`config.mk`:
```
export PLATFORM = asap7
export DESIGN_NAME = fetch_sequencer
export DESIGN_NICKNAME = d
export VERILOG_FILES = /design/src/rtl/fetch_sequencer.sv
export SDC_FILE = /design/constraint.sdc
export NUM_CORES = 1
export LEC_CHECK = 0
export BUFFER_PORTS_ARGS = -buffer_cell BUFx4_ASAP7_75t_R
export CORE_AREA = 1 1 7.8 8
export CORNER = BC
export DETAILED_ROUTE_END_ITERATION = 10
export DIE_AREA = 0 0 8.8 9
export GPL_ROUTABILITY_DRIVEN = 0
export HOLD_SLACK_MARGIN = 6.0
export PLACE_DENSITY = 0.9
export SLEW_MARGIN = 25
export SYNTH_ARGS = -nofsm -noshare
export SYNTH_HDL_FRONTEND = slang
export SYNTH_SLANG_ARGS = --single-unit
```
`constraint.sdc`:
```
# times in ps, capacitances in fF
create_clock -name clk -period 290 [get_ports clk]
set_input_delay 43.5 -clock clk [delete_from_list [all_inputs] [get_ports clk]]
set_output_delay 43.5 -clock clk [all_outputs]
set_load 0.5 [all_outputs]
```
`src/rtl/fetch_sequencer.sv`:
```
`default_nettype none
// ============================================================================
//  Module   : fetch_sequencer
//  Brief    : Instruction fetch front end; holds inst/cycle for decode and
//             sequences FETCH/EXEC0/EXEC1 with PC advance and jump redirect.
//  Revision : 1.0
// ============================================================================
module fetch_sequencer #(
    parameter int                  PC_WIDTH     = 16,
    parameter logic [PC_WIDTH-1:0] RESET_VECTOR = '0
) (
    input  logic                clk,
    input  logic                rst_n,
    input  logic [7:0]          mem_data,
    input  logic                mem_ready,
    input  logic                hold,
    input  logic                MC,
    input  logic                J,
    input  logic [PC_WIDTH-1:0] jump_target,
    output logic [PC_WIDTH-1:0] pc,
    output logic [7:0]          inst,
    output logic                cycle,
    output logic                inst_valid,
    output logic                fetch_req,
    output logic                bus_data
);

    typedef enum logic [1:0] {
        FETCH = 2'b00,
        EXEC0 = 2'b01,
        EXEC1 = 2'b10
    } state_t;

    localparam logic [PC_WIDTH-1:0] C_PC_ONE = PC_WIDTH'(1);

    state_t              rState;
    logic [PC_WIDTH-1:0] rPc;
    logic [7:0]          rInst;
    logic                rCycle;
    logic                rInstValid;
    logic                rFetchReq;
    logic                rBusData;
    logic                wMemOp;
    logic                wExec1Stall;

    // Opcodes 10xx_xxxx touch data memory during their second cycle.
    assign wMemOp      = rInst[7] & ~rInst[6];
    assign wExec1Stall = hold | (rBusData & ~mem_ready);

    always_ff @(posedge clk or negedge rst_n) begin
        if (!rst_n) begin
            rState     <= FETCH;
            rPc        <= RESET_VECTOR;
            rInst      <= 8'h00;
            rCycle     <= 1'b0;
            rInstValid <= 1'b0;
            rFetchReq  <= 1'b0;
            rBusData   <= 1'b0;
        end else begin
            case (rState)
                FETCH: begin
                    rFetchReq  <= 1'b1;
                    rInstValid <= 1'b0;
                    rBusData   <= 1'b0;
                    rCycle     <= 1'b0;
                    // No capture until the request has actually been on the bus.
                    if (rFetchReq && mem_ready && !hold) begin
                        rInst      <= mem_data;
                        rPc        <= rPc + C_PC_ONE;
                        rFetchReq  <= 1'b0;
                        rInstValid <= 1'b1;
                        rState     <= EXEC0;
                    end
                end
                EXEC0: begin
                    if (!hold) begin
                        if (MC) begin
                            rCycle   <= 1'b1;
                            rBusData <= wMemOp;
                            rState   <= EXEC1;
                        end else begin
                            rInstValid <= 1'b0;
                            rFetchReq  <= 1'b1;
                            rState     <= FETCH;
                        end
                    end
                end
                EXEC1: begin
                    if (!wExec1Stall) begin
                        if (J) begin
                            rPc <= jump_target;
                        end
                        rCycle     <= 1'b0;
                        rBusData   <= 1'b0;
                        rInstValid <= 1'b0;
                        rFetchReq  <= 1'b1;
                        rState     <= FETCH;
                    end
                end
                default: begin
                    rCycle     <= 1'b0;
                    rBusData   <= 1'b0;
                    rInstValid <= 1'b0;
                    rFetchReq  <= 1'b1;
                    rState     <= FETCH;
                end
            endcase
        end
    end

    assign pc         = rPc;
    assign inst       = rInst;
    assign cycle      = rCycle;
    assign inst_valid = rInstValid;
    assign fetch_req  = rFetchReq;
    assign bus_data   = rBusData;

endmodule
`default_nettype wire

```
`asap7_excerpts/config.mk`:
```
# Some lines of asap7/config.mk
# The design's config.mk overrides what is set with ?=.
export DONT_USE_CELLS          = *x1p*_ASAP7* *xp*_ASAP7*
export DONT_USE_CELLS          += SDF* ICG*
export IO_PLACER_H             ?= M4
export IO_PLACER_V             ?= M5
export PLACE_DENSITY ?= 0.60
export MIN_ROUTING_LAYER       ?= M2
export MIN_CLK_ROUTING_LAYER   ?= M4
export MAX_ROUTING_LAYER       ?= M7
```
`asap7_excerpts/tech.lef`:
```
# Some lines of asap7/lef/asap7_tech_1x_201209.lef
LAYER M1
  TYPE ROUTING ;
  DIRECTION VERTICAL ;
  PITCH 0.036 ;
  WIDTH 0.018 ;
END M1
LAYER M2
  TYPE ROUTING ;
  DIRECTION HORIZONTAL ;
  WIDTH 0.018 ;
  PITCH 0.045 0.036 ;
END M2
LAYER M3
  TYPE ROUTING ;
  DIRECTION VERTICAL ;
  PITCH 0.036 ;
  WIDTH 0.018 ;
END M3
LAYER M4
  TYPE ROUTING ;
  DIRECTION HORIZONTAL ;
  PITCH 0.048 ;
  WIDTH 0.024 ;
END M4
LAYER M5
  TYPE ROUTING ;
  DIRECTION VERTICAL ;
  PITCH 0.048 ;
  WIDTH 0.024 ;
END M5
LAYER M6
  TYPE ROUTING ;
  DIRECTION HORIZONTAL ;
  PITCH 0.064 ;
  WIDTH 0.032 ;
END M6
LAYER M7
  TYPE ROUTING ;
  DIRECTION VERTICAL ;
  PITCH 0.064 ;
  WIDTH 0.032 ;
  TYPE ROUTING ;
  DIRECTION VERTICAL ;
END M7
# Some lines of asap7/lef/asap7sc7p5t_28_R_1x_220121a.lef
SITE asap7sc7p5t
  CLASS CORE ;
  SIZE 0.054 BY 0.270 ;
END asap7sc7p5t
```
`asap7_excerpts/setRC.tcl`:
```
# Some lines of asap7/setRC.tcl
# Resistance in kohm and capacitance in fF, per um of wire. Final timing uses extracted values instead.
set_layer_rc -layer M2 -resistance 4.62311E-02 -capacitance 1.84542E-01
set_layer_rc -layer M3 -resistance 3.63251E-02 -capacitance 1.53955E-01
set_layer_rc -layer M4 -resistance 2.03083E-02 -capacitance 1.89434E-01
set_layer_rc -layer M5 -resistance 1.93005E-02 -capacitance 1.71593E-01
set_layer_rc -layer M6 -resistance 1.18619E-02 -capacitance 1.76146E-01
set_layer_rc -layer M7 -resistance 1.25311E-02 -capacitance 1.47030E-01
set_wire_rc -signal -resistance 3.23151E-02 -capacitance 1.73323E-01
set_wire_rc -clock -resistance 5.13971E-02 -capacitance 1.44549E-01
```
`asap7_excerpts/cells.lib`:
```
/* Parts of the Liberty data used for synthesis and timing (excerpt, values as in the source).
   Cells: for some kinds of gate, the type with the most instances after synthesis of the first run.
   Some cells of the worst setup path after synthesis of the first run are included. Delay tables
   are given for some arcs of that path, cut to the rows and columns near its slews and loads. Of an
   arc's conditions, only those that set its delay on the path are kept. Further tables are
   examples, with their first few index points only. All files have the units and conditions of the
   first. Other cells, attributes and tables are omitted. */
/* asap7/lib/NLDM/asap7sc7p5t_AO_RVT_FF_nldm_211120.lib.gz */
library (asap7sc7p5t_AO_RVT_FF_nldm_211120) {
  delay_model : table_lookup;
  capacitive_load_unit (1,ff);
  leakage_power_unit : "1pW";
  time_unit : "1ps";
  voltage_unit : "1V";
  nom_temperature : 0;
  nom_voltage : 0.77;
  operating_conditions (PVT_0P77V_0C) {
    process : 1;
    temperature : 0;
    voltage : 0.77;
  }
  lu_table_template (delay_template_7x7_x1) {
    variable_1 : input_net_transition;
    variable_2 : total_output_net_capacitance;
  }
  cell (AO21x1_ASAP7_75t_R) {
    area : 0.08748;
    leakage_power () {
      value : 82.0151;
    }
    pin (Y) {
      direction : output;
      function : "(A1 * A2) + (B)";
      max_capacitance : 46.08;
    }
    pin (A1) {
      direction : input;
      capacitance : 0.620008;
      rise_capacitance : 0.620008;
      fall_capacitance : 0.611597;
    }
    pin (A2) {
      direction : input;
      capacitance : 0.634173;
      rise_capacitance : 0.634173;
      fall_capacitance : 0.634001;
    }
    pin (B) {
      direction : input;
      capacitance : 0.634463;
      rise_capacitance : 0.626818;
      fall_capacitance : 0.634463;
    }
  }
  cell (AO22x2_ASAP7_75t_R) {
    area : 0.1458;
    pin (Y) {
      direction : output;
      function : "(A1 * A2) + (B1 * B2)";
      max_capacitance : 92.16;
      timing () {
        related_pin : "B1";
        timing_sense : positive_unate;
        timing_type : combinational;
        when : "(!A1 * A2 * B2)";
        cell_rise (delay_template_7x7_x1) {
          index_1 ("10, 20");
          index_2 ("1.44, 2.88, 5.76");
          values ( \
            "16.7206, 19.3644, 23.8489", \
            "18.498, 21.1497, 25.641" \
          );
        }
      }
    }
    pin (A1) {
      direction : input;
      capacitance : 0.572704;
      rise_capacitance : 0.572704;
      fall_capacitance : 0.572347;
    }
    pin (A2) {
      direction : input;
      capacitance : 0.622443;
      rise_capacitance : 0.615006;
      fall_capacitance : 0.622443;
    }
    pin (B1) {
      direction : input;
      capacitance : 0.609381;
      rise_capacitance : 0.609381;
      fall_capacitance : 0.601837;
    }
    pin (B2) {
      direction : input;
      capacitance : 0.648766;
      rise_capacitance : 0.648766;
      fall_capacitance : 0.64873;
    }
  }
}
/* asap7/lib/NLDM/asap7sc7p5t_INVBUF_RVT_FF_nldm_220122.lib.gz */
library (asap7sc7p5t_INVBUF_RVT_FF_nldm_211120) {
  cell (INVx1_ASAP7_75t_R) {
    area : 0.04374;
    leakage_power () {
      value : 32.6162;
    }
    pin (Y) {
      direction : output;
      function : "!A";
      max_capacitance : 46.08;
    }
    pin (A) {
      direction : input;
      capacitance : 0.683716;
      rise_capacitance : 0.683678;
      fall_capacitance : 0.683716;
    }
  }
}
/* asap7/lib/NLDM/asap7sc7p5t_OA_RVT_FF_nldm_211120.lib.gz */
library (asap7sc7p5t_OA_RVT_FF_nldm_211120) {
  lu_table_template (delay_template_7x7_x1) {
    variable_1 : input_net_transition;
    variable_2 : total_output_net_capacitance;
  }
  cell (OA21x2_ASAP7_75t_R) {
    area : 0.10206;
    leakage_power () {
      value : 118.393;
    }
    pin (Y) {
      direction : output;
      function : "(A1 * B) + (A2 * B)";
      max_capacitance : 92.16;
    }
    pin (A1) {
      direction : input;
      capacitance : 0.618357;
      rise_capacitance : 0.61012;
      fall_capacitance : 0.618357;
    }
    pin (A2) {
      direction : input;
      capacitance : 0.64849;
      rise_capacitance : 0.64849;
      fall_capacitance : 0.648421;
    }
    pin (B) {
      direction : input;
      capacitance : 0.636321;
      rise_capacitance : 0.636321;
      fall_capacitance : 0.629252;
    }
  }
  cell (OAI22x1_ASAP7_75t_R) {
    area : 0.1458;
    pin (Y) {
      direction : output;
      function : "(!A1 * !A2) + (!B1 * !B2)";
      max_capacitance : 46.08;
      timing () {
        related_pin : "B1";
        timing_sense : negative_unate;
        timing_type : combinational;
        when : "(A1 * A2 * !B2)";
        cell_rise (delay_template_7x7_x1) {
          index_1 ("10, 20");
          index_2 ("0.72, 1.44, 2.88");
          values ( \
            "10.254, 12.1332, 15.8606", \
            "12.2839, 14.3653, 18.1812" \
          );
        }
      }
    }
    pin (A1) {
      direction : input;
      capacitance : 1.19764;
      rise_capacitance : 1.18129;
      fall_capacitance : 1.19764;
    }
    pin (A2) {
      direction : input;
      capacitance : 1.33519;
      rise_capacitance : 1.33519;
      fall_capacitance : 1.33423;
    }
    pin (B1) {
      direction : input;
      capacitance : 1.10439;
      rise_capacitance : 1.10301;
      fall_capacitance : 1.10439;
    }
    pin (B2) {
      direction : input;
      capacitance : 1.24926;
      rise_capacitance : 1.24926;
      fall_capacitance : 1.23281;
    }
  }
}
/* asap7/lib/NLDM/asap7sc7p5t_SIMPLE_RVT_FF_nldm_211120.lib.gz */
library (asap7sc7p5t_SIMPLE_RVT_FF_nldm_250407) {
  lu_table_template (delay_template_7x7) {
    variable_1 : input_net_transition;
    variable_2 : total_output_net_capacitance;
  }
  cell (NOR2x1_ASAP7_75t_R) {
    area : 0.08748;
    cell_leakage_power : 45.8729;
    leakage_power () {
      value : 45.8729;
    }
    pin (Y) {
      direction : output;
      function : "(!A * !B)";
      max_capacitance : 46.08;
    }
    pin (A) {
      direction : input;
      capacitance : 1.08944;
      rise_capacitance : 1.05275;
      fall_capacitance : 1.08944;
    }
    pin (B) {
      direction : input;
      capacitance : 1.10419;
      rise_capacitance : 1.10419;
      fall_capacitance : 1.10223;
    }
  }
  cell (OR3x2_ASAP7_75t_R) {
    area : 0.10206;
    pin (Y) {
      direction : output;
      function : "(A) + (B) + (C)";
      max_capacitance : 92.16;
      timing () {
        related_pin : "C";
        timing_sense : positive_unate;
        timing_type : combinational;
        cell_fall (delay_template_7x7) {
          index_1 ("20, 40, 80");
          index_2 ("1.44, 2.88, 5.76, 11.52");
          values ( \
            "27.023, 29.9376, 34.6591, 42.5824", \
            "29.9781, 32.9546, 37.7433, 45.7129", \
            "34.5943, 37.6557, 42.5685, 50.7063" \
          );
        }
      }
    }
    pin (A) {
      direction : input;
      capacitance : 0.654571;
      rise_capacitance : 0.654571;
      fall_capacitance : 0.653536;
    }
    pin (B) {
      direction : input;
      capacitance : 0.613134;
      rise_capacitance : 0.601292;
      fall_capacitance : 0.613134;
    }
    pin (C) {
      direction : input;
      capacitance : 0.643408;
      rise_capacitance : 0.630368;
      fall_capacitance : 0.643408;
    }
  }
  cell (OR5x1_ASAP7_75t_R) {
    area : 0.11664;
    pin (Y) {
      direction : output;
      function : "(A) + (B) + (C) + (D) + (E)";
      max_capacitance : 46.08;
      timing () {
        related_pin : "A";
        timing_sense : positive_unate;
        timing_type : combinational;
        cell_fall (delay_template_7x7) {
          index_1 ("20, 40, 80");
          index_2 ("2.88, 5.76");
          values ( \
            "36.6507, 45.1517", \
            "41.723, 50.2192", \
            "49.1674, 57.8134" \
          );
        }
      }
      timing () {
        related_pin : "D";
        timing_sense : positive_unate;
        timing_type : combinational;
        cell_fall (delay_template_7x7) {
          index_1 ("20, 40, 80");
          index_2 ("0.72, 1.44, 2.88");
          values ( \
            "33.6021, 36.7786, 41.9195", \
            "36.3921, 39.5975, 44.7668", \
            "40.2084, 43.5131, 48.8743" \
          );
        }
      }
    }
    pin (A) {
      direction : input;
      capacitance : 0.56734;
      rise_capacitance : 0.56734;
      fall_capacitance : 0.565436;
    }
    pin (B) {
      direction : input;
      capacitance : 0.522478;
      rise_capacitance : 0.511084;
      fall_capacitance : 0.522478;
    }
    pin (C) {
      direction : input;
      capacitance : 0.520474;
      rise_capacitance : 0.508527;
      fall_capacitance : 0.520474;
    }
    pin (D) {
      direction : input;
      capacitance : 0.52088;
      rise_capacitance : 0.508005;
      fall_capacitance : 0.52088;
    }
    pin (E) {
      direction : input;
      capacitance : 0.561649;
      rise_capacitance : 0.547954;
      fall_capacitance : 0.561649;
    }
  }
}
/* asap7/lib/NLDM/asap7sc7p5t_SEQ_RVT_FF_nldm_220123.lib */
library (asap7sc7p5t_SEQ_RVT_FF_nldm_220123) {
  lu_table_template (delay_template_7x7) {
    variable_1 : input_net_transition;
    variable_2 : total_output_net_capacitance;
  }
  power_lut_template (passive_power_template_7x1) {
    variable_1 : input_transition_time;
  }
  cell (DFFASRHQNx1_ASAP7_75t_R) {
    area : 0.37908;
    leakage_power () {
      value : 190.671;
    }
    pin (QN) {
      direction : output;
      function : "IQN";
      max_capacitance : 46.08;
      timing () {
        related_pin : "CLK";
        timing_sense : non_unate;
        timing_type : rising_edge;
        cell_fall (delay_template_7x7) {
          index_1 ("5, 10");
          index_2 ("2.88, 5.76, 11.52");
          values ( \
            "46.7566, 56.3899, 71.9257", \
            "48.2945, 57.9249, 73.4601" \
          );
        }
      }
    }
    pin (CLK) {
      direction : input;
      capacitance : 0.503152;
      rise_capacitance : 0.503152;
      fall_capacitance : 0.502958;
      internal_power () {
        when : "(!D * !RESETN * !SETN * !QN)";
        rise_power (passive_power_template_7x1) {
          index_1 ("5, 10, 20");
          values ( \
            "0.3345, 0.32966, 0.324972" \
          );
        }
      }
    }
    pin (D) {
      direction : input;
      capacitance : 0.623429;
      rise_capacitance : 0.623429;
      fall_capacitance : 0.620511;
    }
    pin (RESETN) {
      direction : input;
      capacitance : 0.802909;
      rise_capacitance : 0.802909;
      fall_capacitance : 0.800303;
    }
    pin (SETN) {
      direction : input;
      capacitance : 1.16446;
      rise_capacitance : 1.16211;
      fall_capacitance : 1.16446;
    }
    ff (IQN,IQNN) {
      clear : "!SETN";
      clocked_on : "CLK";
      next_state : "!D";
      preset : "!RESETN";
    }
  }
}
```
; ---- Word level (Yosys, flattened, before mapping)
; Cells that the tools add are included.
[totals]
reg_bits = 30
word_cells = 56
output_inout_bits = 28
input_bits = 30
[classes]
reduce_logical = 10
add_sub_neg = 1
bitwise = 5
muxes = 25
eq_ne = 8
[ops]
columns = operator, count
row1 = $mux W16, 3
row2 = $pmux W16 S2, 1
row3 = $add A16 B1 Y16 const B, 1
row4 = $mux W1, 12
row5 = $ne A2 B2 Y1 const B, 6
row6 = $reduce_and A3 Y1, 3
row7 = $mux W2, 4
row8 = $pmux W1 S3, 2
row9 = $pmux W2 S3, 1
row10 = $pmux W1 S2, 2
row11 = $reduce_and A4 Y1, 1
row12 = $and A1 B1 Y1, 2
row13 = $eq A2 B1 Y1 const B, 1
row14 = $eq A2 B2 Y1 const B, 1
row15 = $logic_and A1 B1 Y1, 2
row16 = $logic_not A2 Y1, 1
row17 = $not A1 Y1, 2
row18 = $reduce_and A2 Y1, 1
row19 = $reduce_bool A2 Y1, 1
row20 = $logic_not A1 Y1, 1
row21 = $or A1 B1 Y1, 1

; ---- Depth between registers and ports, before layout
; Gate-level depths: netlist of the first run.
[depth]
ltp_word = 5
ltp_mapped = 6
ltp_nobuf = 5

; ---- Worst setup path before layout of the first run
; Ideal clock, no wire load.
[synth_path]
path_type = reg2reg
start = register rPc[0] (netlist: pc[0])
end = register rPc[15] (netlist: pc[15])
path_stages_with_launch = 6
t_arrival_ps = 190.3
required_ps = 275.3
slack_ps = 85.0
setup_time_ps = 14.7
period_less_slack_ps = 205.0
path_buffers = 0
path_cell_list = DFFASRHQNx1 -> OR5x1 -> OR3x2 -> OR5x1 -> OAI22x1 -> AO22x2
[synth_between]
elab_chain_cells = 3
[synth_rtl]
columns = element, line_no
row1 = "start, declared", 37  ; logic [PC_WIDTH-1:0] rPc;
row2 = "start signal, assigned", 69  ; rPc <= rPc + C_PC_ONE;
row3 = "start signal, assigned", 91  ; rPc <= jump_target;
row4 = $add A16 B1 Y16, 69
row5 = $mux W16, 67  ; if (rFetchReq && mem_ready && !hold) begin
row6 = $pmux W16 S2, 60  ; case (rState)
; Every way passes these cells. The select of a mux whose other input is x is not followed.
; A chain may end at the register's enable or synchronous reset.

; ---- Worst setup path after layout of the first run
; Same ends and word-level chain as after synthesis.

; ---- Use of the excerpt's cells after synthesis of the first run
[synth_cell_usage]
columns = cell_type, count, area_um2
row1 = INVx1, 33, 1.443
row2 = DFFASRHQNx1, 30, 11.372
row3 = AO21x1, 23, 2.012
row4 = OA21x2, 15, 1.531
row5 = NOR2x1, 12, 1.050
row6 = OR5x1, 3, 0.350
row7 = OAI22x1, 2, 0.292
row8 = AO22x2, 1, 0.146
row9 = OR3x2, 1, 0.102
row10 = types not in the excerpt (16), 65, 6.648
row11 = all cells, 185, 24.946

; ---- Worst setup path after synthesis of the first run, arc by arc
; Ideal clock, no wire load.
[synth_launch]
path_type = reg2reg
launch_clock_arrival_ps = 0.0
[synth_path_arcs]
columns = cell_type, arc, edges, in_slew_ps, load_cap_fF, arc_delay_ps
row1 = DFFASRHQNx1, CLK -> QN, rise -> fall, 0.0, 3.78, 48.2
row2 = OR5x1, A -> Y, fall -> fall, 31.1, 3.51, 41.3
row3 = OR3x2, C -> Y, fall -> fall, 25.8, 5.52, 35.2
row4 = OR5x1, D -> Y, fall -> fall, 20.6, 1.73, 37.9
row5 = OAI22x1, B1 -> Y, fall -> rise, 16.8, 0.61, 11.3
row6 = AO22x2, B1 -> Y, rise -> rise, 16.1, 0.62, 16.3
[synth_capture]
t_arrival_ps = 190.3
required_ps = 275.3
slack_ps = 85.0

==> metrics.cfg, run 1 <==
[run_status]
status = finished clean

[finish]
fin_util = 0.743
drive_above_1_share = 0.342
diodes = 0
syn_to_final_growth_pct = 35.7
nets = 301

[global_routing]
first_global_vias = 1969
track_usage = 0.0870
grt_max_degree = 31
grt_pass1_wl_um = 869
globalRouteOverflowTotal = 0

[floorplan]
die_area_um2 = 79.2
chipWidth_um = 8.80
die_h_um = 9
core_area_um2 = 45.6
pin_count = 58
start_util = 0.548
rows = 25

[clocking]
path_clk_slew_ps = 22
clockBufferDepth = 2
tritoncts = built
clk_latency_ps = 37
cts_root_buffer = BUFx2
cts_inserted_buffers = 5
cts_sinks = 30
ctsResizeCount = 0
cts_setup_buffers = 0
holdBufCountCts = 0
cts-htree-levels = 2

[synth]
synth_fa_ha_area_frac = 0
syn-cell-area_um2 = 24.9
synth_compound_area_frac = 0.300
ys_seq_area_frac = 0.456
synthXorXnorAreaFrac = 0
ys_async_sr_fraction = 1.00
synth.distinct_cells = 25
synth_simple_gate_area_share = 0.158
netlist_instances = 185
syn_area_per_cell_um2 = 0.135
yosysWarningCount = 1
synth_comb_area_leader = compound AO/OA/AOI/OAI gates
synth-main-ff-cell = DFFASRHQNx1
ys_seq_elements = 30

[worst_setup_path]
crit_path_end_kind = flop
cp_max_fo = 9
critPathKind = reg -> reg
crit_top_cell = OR5x1
worstPathRequired_ps = 314
worstPathArrival_ps = 242
critical-path-top-delay-family = simple AND/OR/NAND/NOR gates
crit_chain = OR5x1 -> OR3x2 -> OR5x1 -> OAI22x1 -> AO22x2
worstSetupStartpointType = flop
worst_path_largest_cell_delay_ps = 56
cp_num_buf_inv = 0
slowest_stage = DFFASRHQNx1

[place]
port_buffers = 57
dp_hpwl_um = 404
pre_cts_slack_ps = 75.8

[routing]
via_per_inst = 6.33
vias = 2038
drt_iter0_drc = 35
drt_wl_total_um = 512
drc = 0
wl_per_cell_um = 1.59
dr.pass1.iters = 4
postRouteAntennaNets = 0

[power_and_ir_drop]
peakVddDrop_mv = 4.26
p_total_uw = 738
power_density_nw_per_um2 = 21800
cellLeakagePower_uw = 0.0168

[timing]
period_share = 0.751
max_slew_margin = 0.634
fin_skew_ps = 3.08
slew_viol_final = 0
worstMarginPinSlew_ps = 117
rsz0062_at_grt = false
fin_crit_ps = 218
hold_violations = 0
setup_ws_ps = 72.1
whs_ps = 13.2
setup-tns-final_ps = 0
report.final.setup_viol = 0
fmax_mhz = 4590

[hold_path]
min_path_type = in -> async

[flow_run]
max-cap-violations = 0

[power by group]
| part | internal [uW] | switching (uW) | total (uW) |
|---|---|---|---|
| registers | 232 | 63.7 | 296 |
| clock network | 66.0 | 54.1 | 120 |
| logic | 197 | 125 | 322 |
| total | 495 | 242 | 738 |
[state kept, by name, indices dropped and copies added (netlist names)]
signal,flops
cycle,1
fetch_req,1
rState,2
pc,16
inst_valid,1
inst,8
bus_data,1
[through the flow]
step	instances	area, um^2
4_1_cts	322	33.9
3_5_place_dp	314	33.0
2_1_floorplan	214	26.2
3_3_place_gp	314	33.0
6_report	322	33.9
5_1_grt	322	33.9
[final cells by class]
type                            count  area, um^2
Fill cell                         237        11.7
Multi-Input combinational cell    112        11.4
Sequential cell                    30        11.4
Timing Repair Buffer               59        5.99
Tap cell                           50        1.46
Inverter                           33        1.44
Tie cell                           30        1.31
Clock buffer                        8       0.846
[Yosys cell counts, types with 2 or more instances]
master | n | share of area
AOI22x1 | 2 | 0.012
OA22x2 | 4 | 0.023
AND2x2 | 2 | 0.0070
AOI21x1 | 8 | 0.037
OA21x2 | 15 | 0.061
AND3x1 | 4 | 0.014
AO21x1 | 23 | 0.081
OAI21x1 | 5 | 0.023
OR3x1 | 9 | 0.032
OR5x1 | 3 | 0.014
OAI22x1 | 2 | 0.012
DFFASRHQNx1 | 30 | 0.46
INVx1 | 33 | 0.058
AO22x1 | 4 | 0.021
BUFx2 | 9 | 0.026
NOR2x1 | 12 | 0.042
NAND2x1 | 5 | 0.018
AO32x1 | 4 | 0.019
OR4x1 | 4 | 0.016
OR2x2 | 2 | 0.0070
[worst register-to-register path: cells and delay by family, from the launching register on]
kind	cells	stage delay, ps
DFF	1	56
AOI/OAI and AO/OA	2	28
and+or+nand+nor	3	120
[cell families (layout without fill, tap and decap cells)]
| group | Yosys count | count (layout) |
|---|---|---|
| and+or+nand+nor | 43 | 43 |
| other | 1 | 30 |
| buffers and inverters | 42 | 100 |
| DFF | 30 | 30 |
| AOI/OAI and AO/OA | 69 | 69 |
[path summary, 6_finish.rpt]
check	cells after the start	slack, ps	from	end
max	5	72	pc[0]	pc[15]
min	1	13	rst_n	inst_valid
max reg2reg	5	72	pc[0]	pc[15]
min reg2reg	1	41	fetch_req	fetch_req
max in group asynchronous	1	262	rst_n	pc[12]
min in group clk	2	16	hold	rState[1]
[cell usage in the layout, fill, tap and decap left out, drive strengths merged]
cell type and n:
AND2 2, AND3 4, AND5 1, AO21 23
AO22 5, AO32 4, AOI21 8, AOI22 2
BUF 67, DFFASRHQN 30, INV 33, NAND2 5
NOR2 12, OA21 15, OA211 1, OA22 4
OAI21 5, OAI22 2, OR2 2, OR3 10
OR4 4, OR5 3, TIEHI 30
[per-layer routing]
layer  vias up  routed length, um  share of wire  track usage
M1         778                  -              -            -
M2        1074                181           0.35        0.184
M3         153                243           0.47        0.171
M4          33                 64           0.13       0.0396
M5           0                 23          0.045       0.0337
M6           0                  0              0            0
M7           -                  0              0            0
Note: power is estimated with default switching activity, not from simulation.
==> run 2, diff against run 1 <==
- CORE_AREA: 1 1 7.8 8 -> 1 1 8.4 8.6
- DIE_AREA: 0 0 8.8 9 -> 0 0 9.4 9.6
- PLACE_DENSITY: 0.9 -> 0.82
- clock period: 290 -> 180 ps (I/O delays scaled with it)
==> run 2 against run 1 <==
  * The run now ends with negative setup slack unresolved
  * Critical path type unchanged
  * Worst hold slack worse by 5.9 ps
  * Final area up 8.1%
  * Register-to-register slack lost 85 ps
  * Largest cell class unchanged
  * Critical endpoint unchanged
==> metrics.cfg, run 2 (synthesized netlist as in run 1, its figures left out) <==
[run_status]
status = complete, but fails checks
violations = negative setup slack

[worst_setup_path]
cp_num_buf_inv = 0  ; unchanged
worst_path_largest_cell_delay_ps = 44  ; -12 ps
critPathKind = reg -> reg
crit_cells = 5  ; unchanged
crit_top_cell = OR5x1
worstPathArrival_ps = 217  ; -25 ps
rrSetupSlack_ps = -13  ; -85 ps
crit_path_end_kind = flop
slowest_stage = DFFASRHQNx1
crit_chain = OR5x1 -> OR3x2 -> OR5x1 -> OAI22x1 -> AO22x2
r2r-start = pc[4]
worstSetupStartpointType = flop
cp_max_fo = 8  ; -1
worstPathRequired_ps = 204  ; -110 ps
rr_endpoint = pc[15]
critical-path-top-delay-family = simple AND/OR/NAND/NOR gates
reg2reg_depth = 5  ; unchanged

[routing]
drt_wl_total_um = 556  ; +8.6%
drt_iter0_drc = 27  ; -23%
m2_length_um = 200  ; +10%
vias = 2196  ; +7.8%
drc = 0  ; unchanged
dr.pass1.iters = 3  ; -1
via_per_inst = 6.17  ; -2.5%
wl_m3_um = 258  ; +6.2%
postRouteAntennaNets = 0  ; unchanged
topRoutingLayerUsed = M5
wl_per_cell_um = 1.56  ; -1.8%
route.m4.wl_um = 72  ; +13%

[power_and_ir_drop]
p_total_uw = 1260  ; +71%
power_density_nw_per_um2 = 34400  ; +58%
peakVddDrop_mv = 6.77  ; +59%
cellLeakagePower_uw = 0.0195  ; +16%

[floorplan]
chipWidth_um = 9.40  ; +6.8%
core_area_um2 = 53.5  ; +18%
die_h_um = 9.60  ; +6.7%
pin_count = 58  ; unchanged
die_area_um2 = 90.2  ; +14%
start_util = 0.466  ; -0.0816
rows = 27  ; +8.0%

[place]
dp_hpwl_um = 423  ; +4.7%
pre_cts_slack_ps = -10.4  ; -86.3 ps
dp_cells = 337  ; +7.3%
port_buffers = 57  ; unchanged
placed_area_um2 = 34.9  ; +5.7%

[timing]
fin_crit_ps = 193  ; -24.7 ps
period_share = 1.07  ; +0.322
fin_skew_ps = 2.98  ; -0.0962 ps
rsz0062_at_grt = true
max_slew_margin = 0.806  ; +0.172
report.final.setup_viol = 7  ; +7
slew_viol_final = 0  ; unchanged
worstMarginPinSlew_ps = 62.0  ; -55.1 ps
hold_violations = 0  ; unchanged
fmax_mhz = 5180  ; +13%
setup_ws_ps = -13.1  ; -85.3 ps

[finish]
largest_register_ffs = 16  ; unchanged
drive_above_1_share = 0.411  ; +0.0687
multi_input_area_um2 = 11.4  ; unchanged
final_cell_area_um2 = 36.6  ; +8.1%
nets = 331  ; +10%
syn_to_final_growth_pct = 46.7
fin_util = 0.684  ; -0.0595
ff_latch_area_um2 = 11.4  ; unchanged
mostFrequentLayoutCells = 57 x BUFx4, 32 x INVx1, 30 x DFFASRHQNx1, 30 x TIEHIx1, 23 x AO21x1
final_common_cell = BUFx4
nFillCells = 287  ; +21%
diodes = 0  ; unchanged
stdcell_count = 356  ; +11%

[clocking]
cts_inserted_buffers = 5  ; unchanged
cts_root_buffer = BUFx2
clk_latency_ps = 36  ; about the same
path_clk_slew_ps = 21  ; about the same
cts-htree-levels = 2  ; unchanged
cts_sinks = 30  ; unchanged
tritoncts = built
clockBufferDepth = 2  ; unchanged

[global_routing]
grt_max_degree = 31  ; unchanged
first_global_vias = 2058  ; +4.5%
globalRouteOverflowTotal = 0  ; unchanged
grt_pass1_wl_um = 926  ; +6.6%
track_usage = 0.0798  ; -0.00717

[hold_path]
whs_path_depth = 3
min_from = MC
worstHoldEndpoint = cycle
min_path_type = in -> reg

[flow_run]
max-cap-violations = 0  ; unchanged

run 2: per-layer routing:
layer	up-vias	GRT usage
M3	158	0.151
M1	838	-
M4	28	0.0347
M6	0	0
M5	0	0.0278
M7	-	0
M2	1172	0.178
run 2: worst min-delay path: cells and delay by family:
kind | cells | cell delay, ps
buffers and inverters | 1 | 17
AOI/OAI and AO/OA | 2 | 14
run 2: per-stage QoR:
step	setup TNS [ps]	hold slack [ps]
after floorplan	-115	10.1
after global placement	-29.2	38.0
after detailed placement	-38.3	37.6
after CTS	-51.9	6.19
after global routing	-84.4	6.27
final	-56.7	7.34
run 2: repair_timing:
item	4_1_cts	5_1_grt
hold buffers	8	1
pin swaps	3	2
gates cloned	0	0
gates resized for setup	0	1
setup buffers	1	1
hold endpoints to repair	37	1
setup endpoints to repair	7	11
run 2: power breakdown:
| part | switching, uW | internal, uW | leakage [uW] |
|---|---|---|---|
| registers | 80.3 | 374 | 0.00345 |
| logic | 239 | 374 | 0.0154 |
| clock network | 86.1 | 106 | 0.000641 |
| total | 405 | 855 | 0.0195 |
run 2: worst max-delay path by stage:
stage / endpoint / startpoint
2_1_floorplan: pc[15] / pc[0]
3_3_place_gp: pc[15] / pc[4]
3_5_place_dp: pc[15] / pc[8]
4_1_cts: pc[15] / pc[4]
5_1_grt: pc[15] / pc[3]
6_report: pc[15] / pc[4]
run 2: final cells by class:
cell class,count,area share
tap,54,0.0430
inverter,33,0.0398
multi-input combinational,112,0.312
timing repair buffer,89,0.235
tie,30,0.0359
clock buffer,8,0.0231
sequential,30,0.311
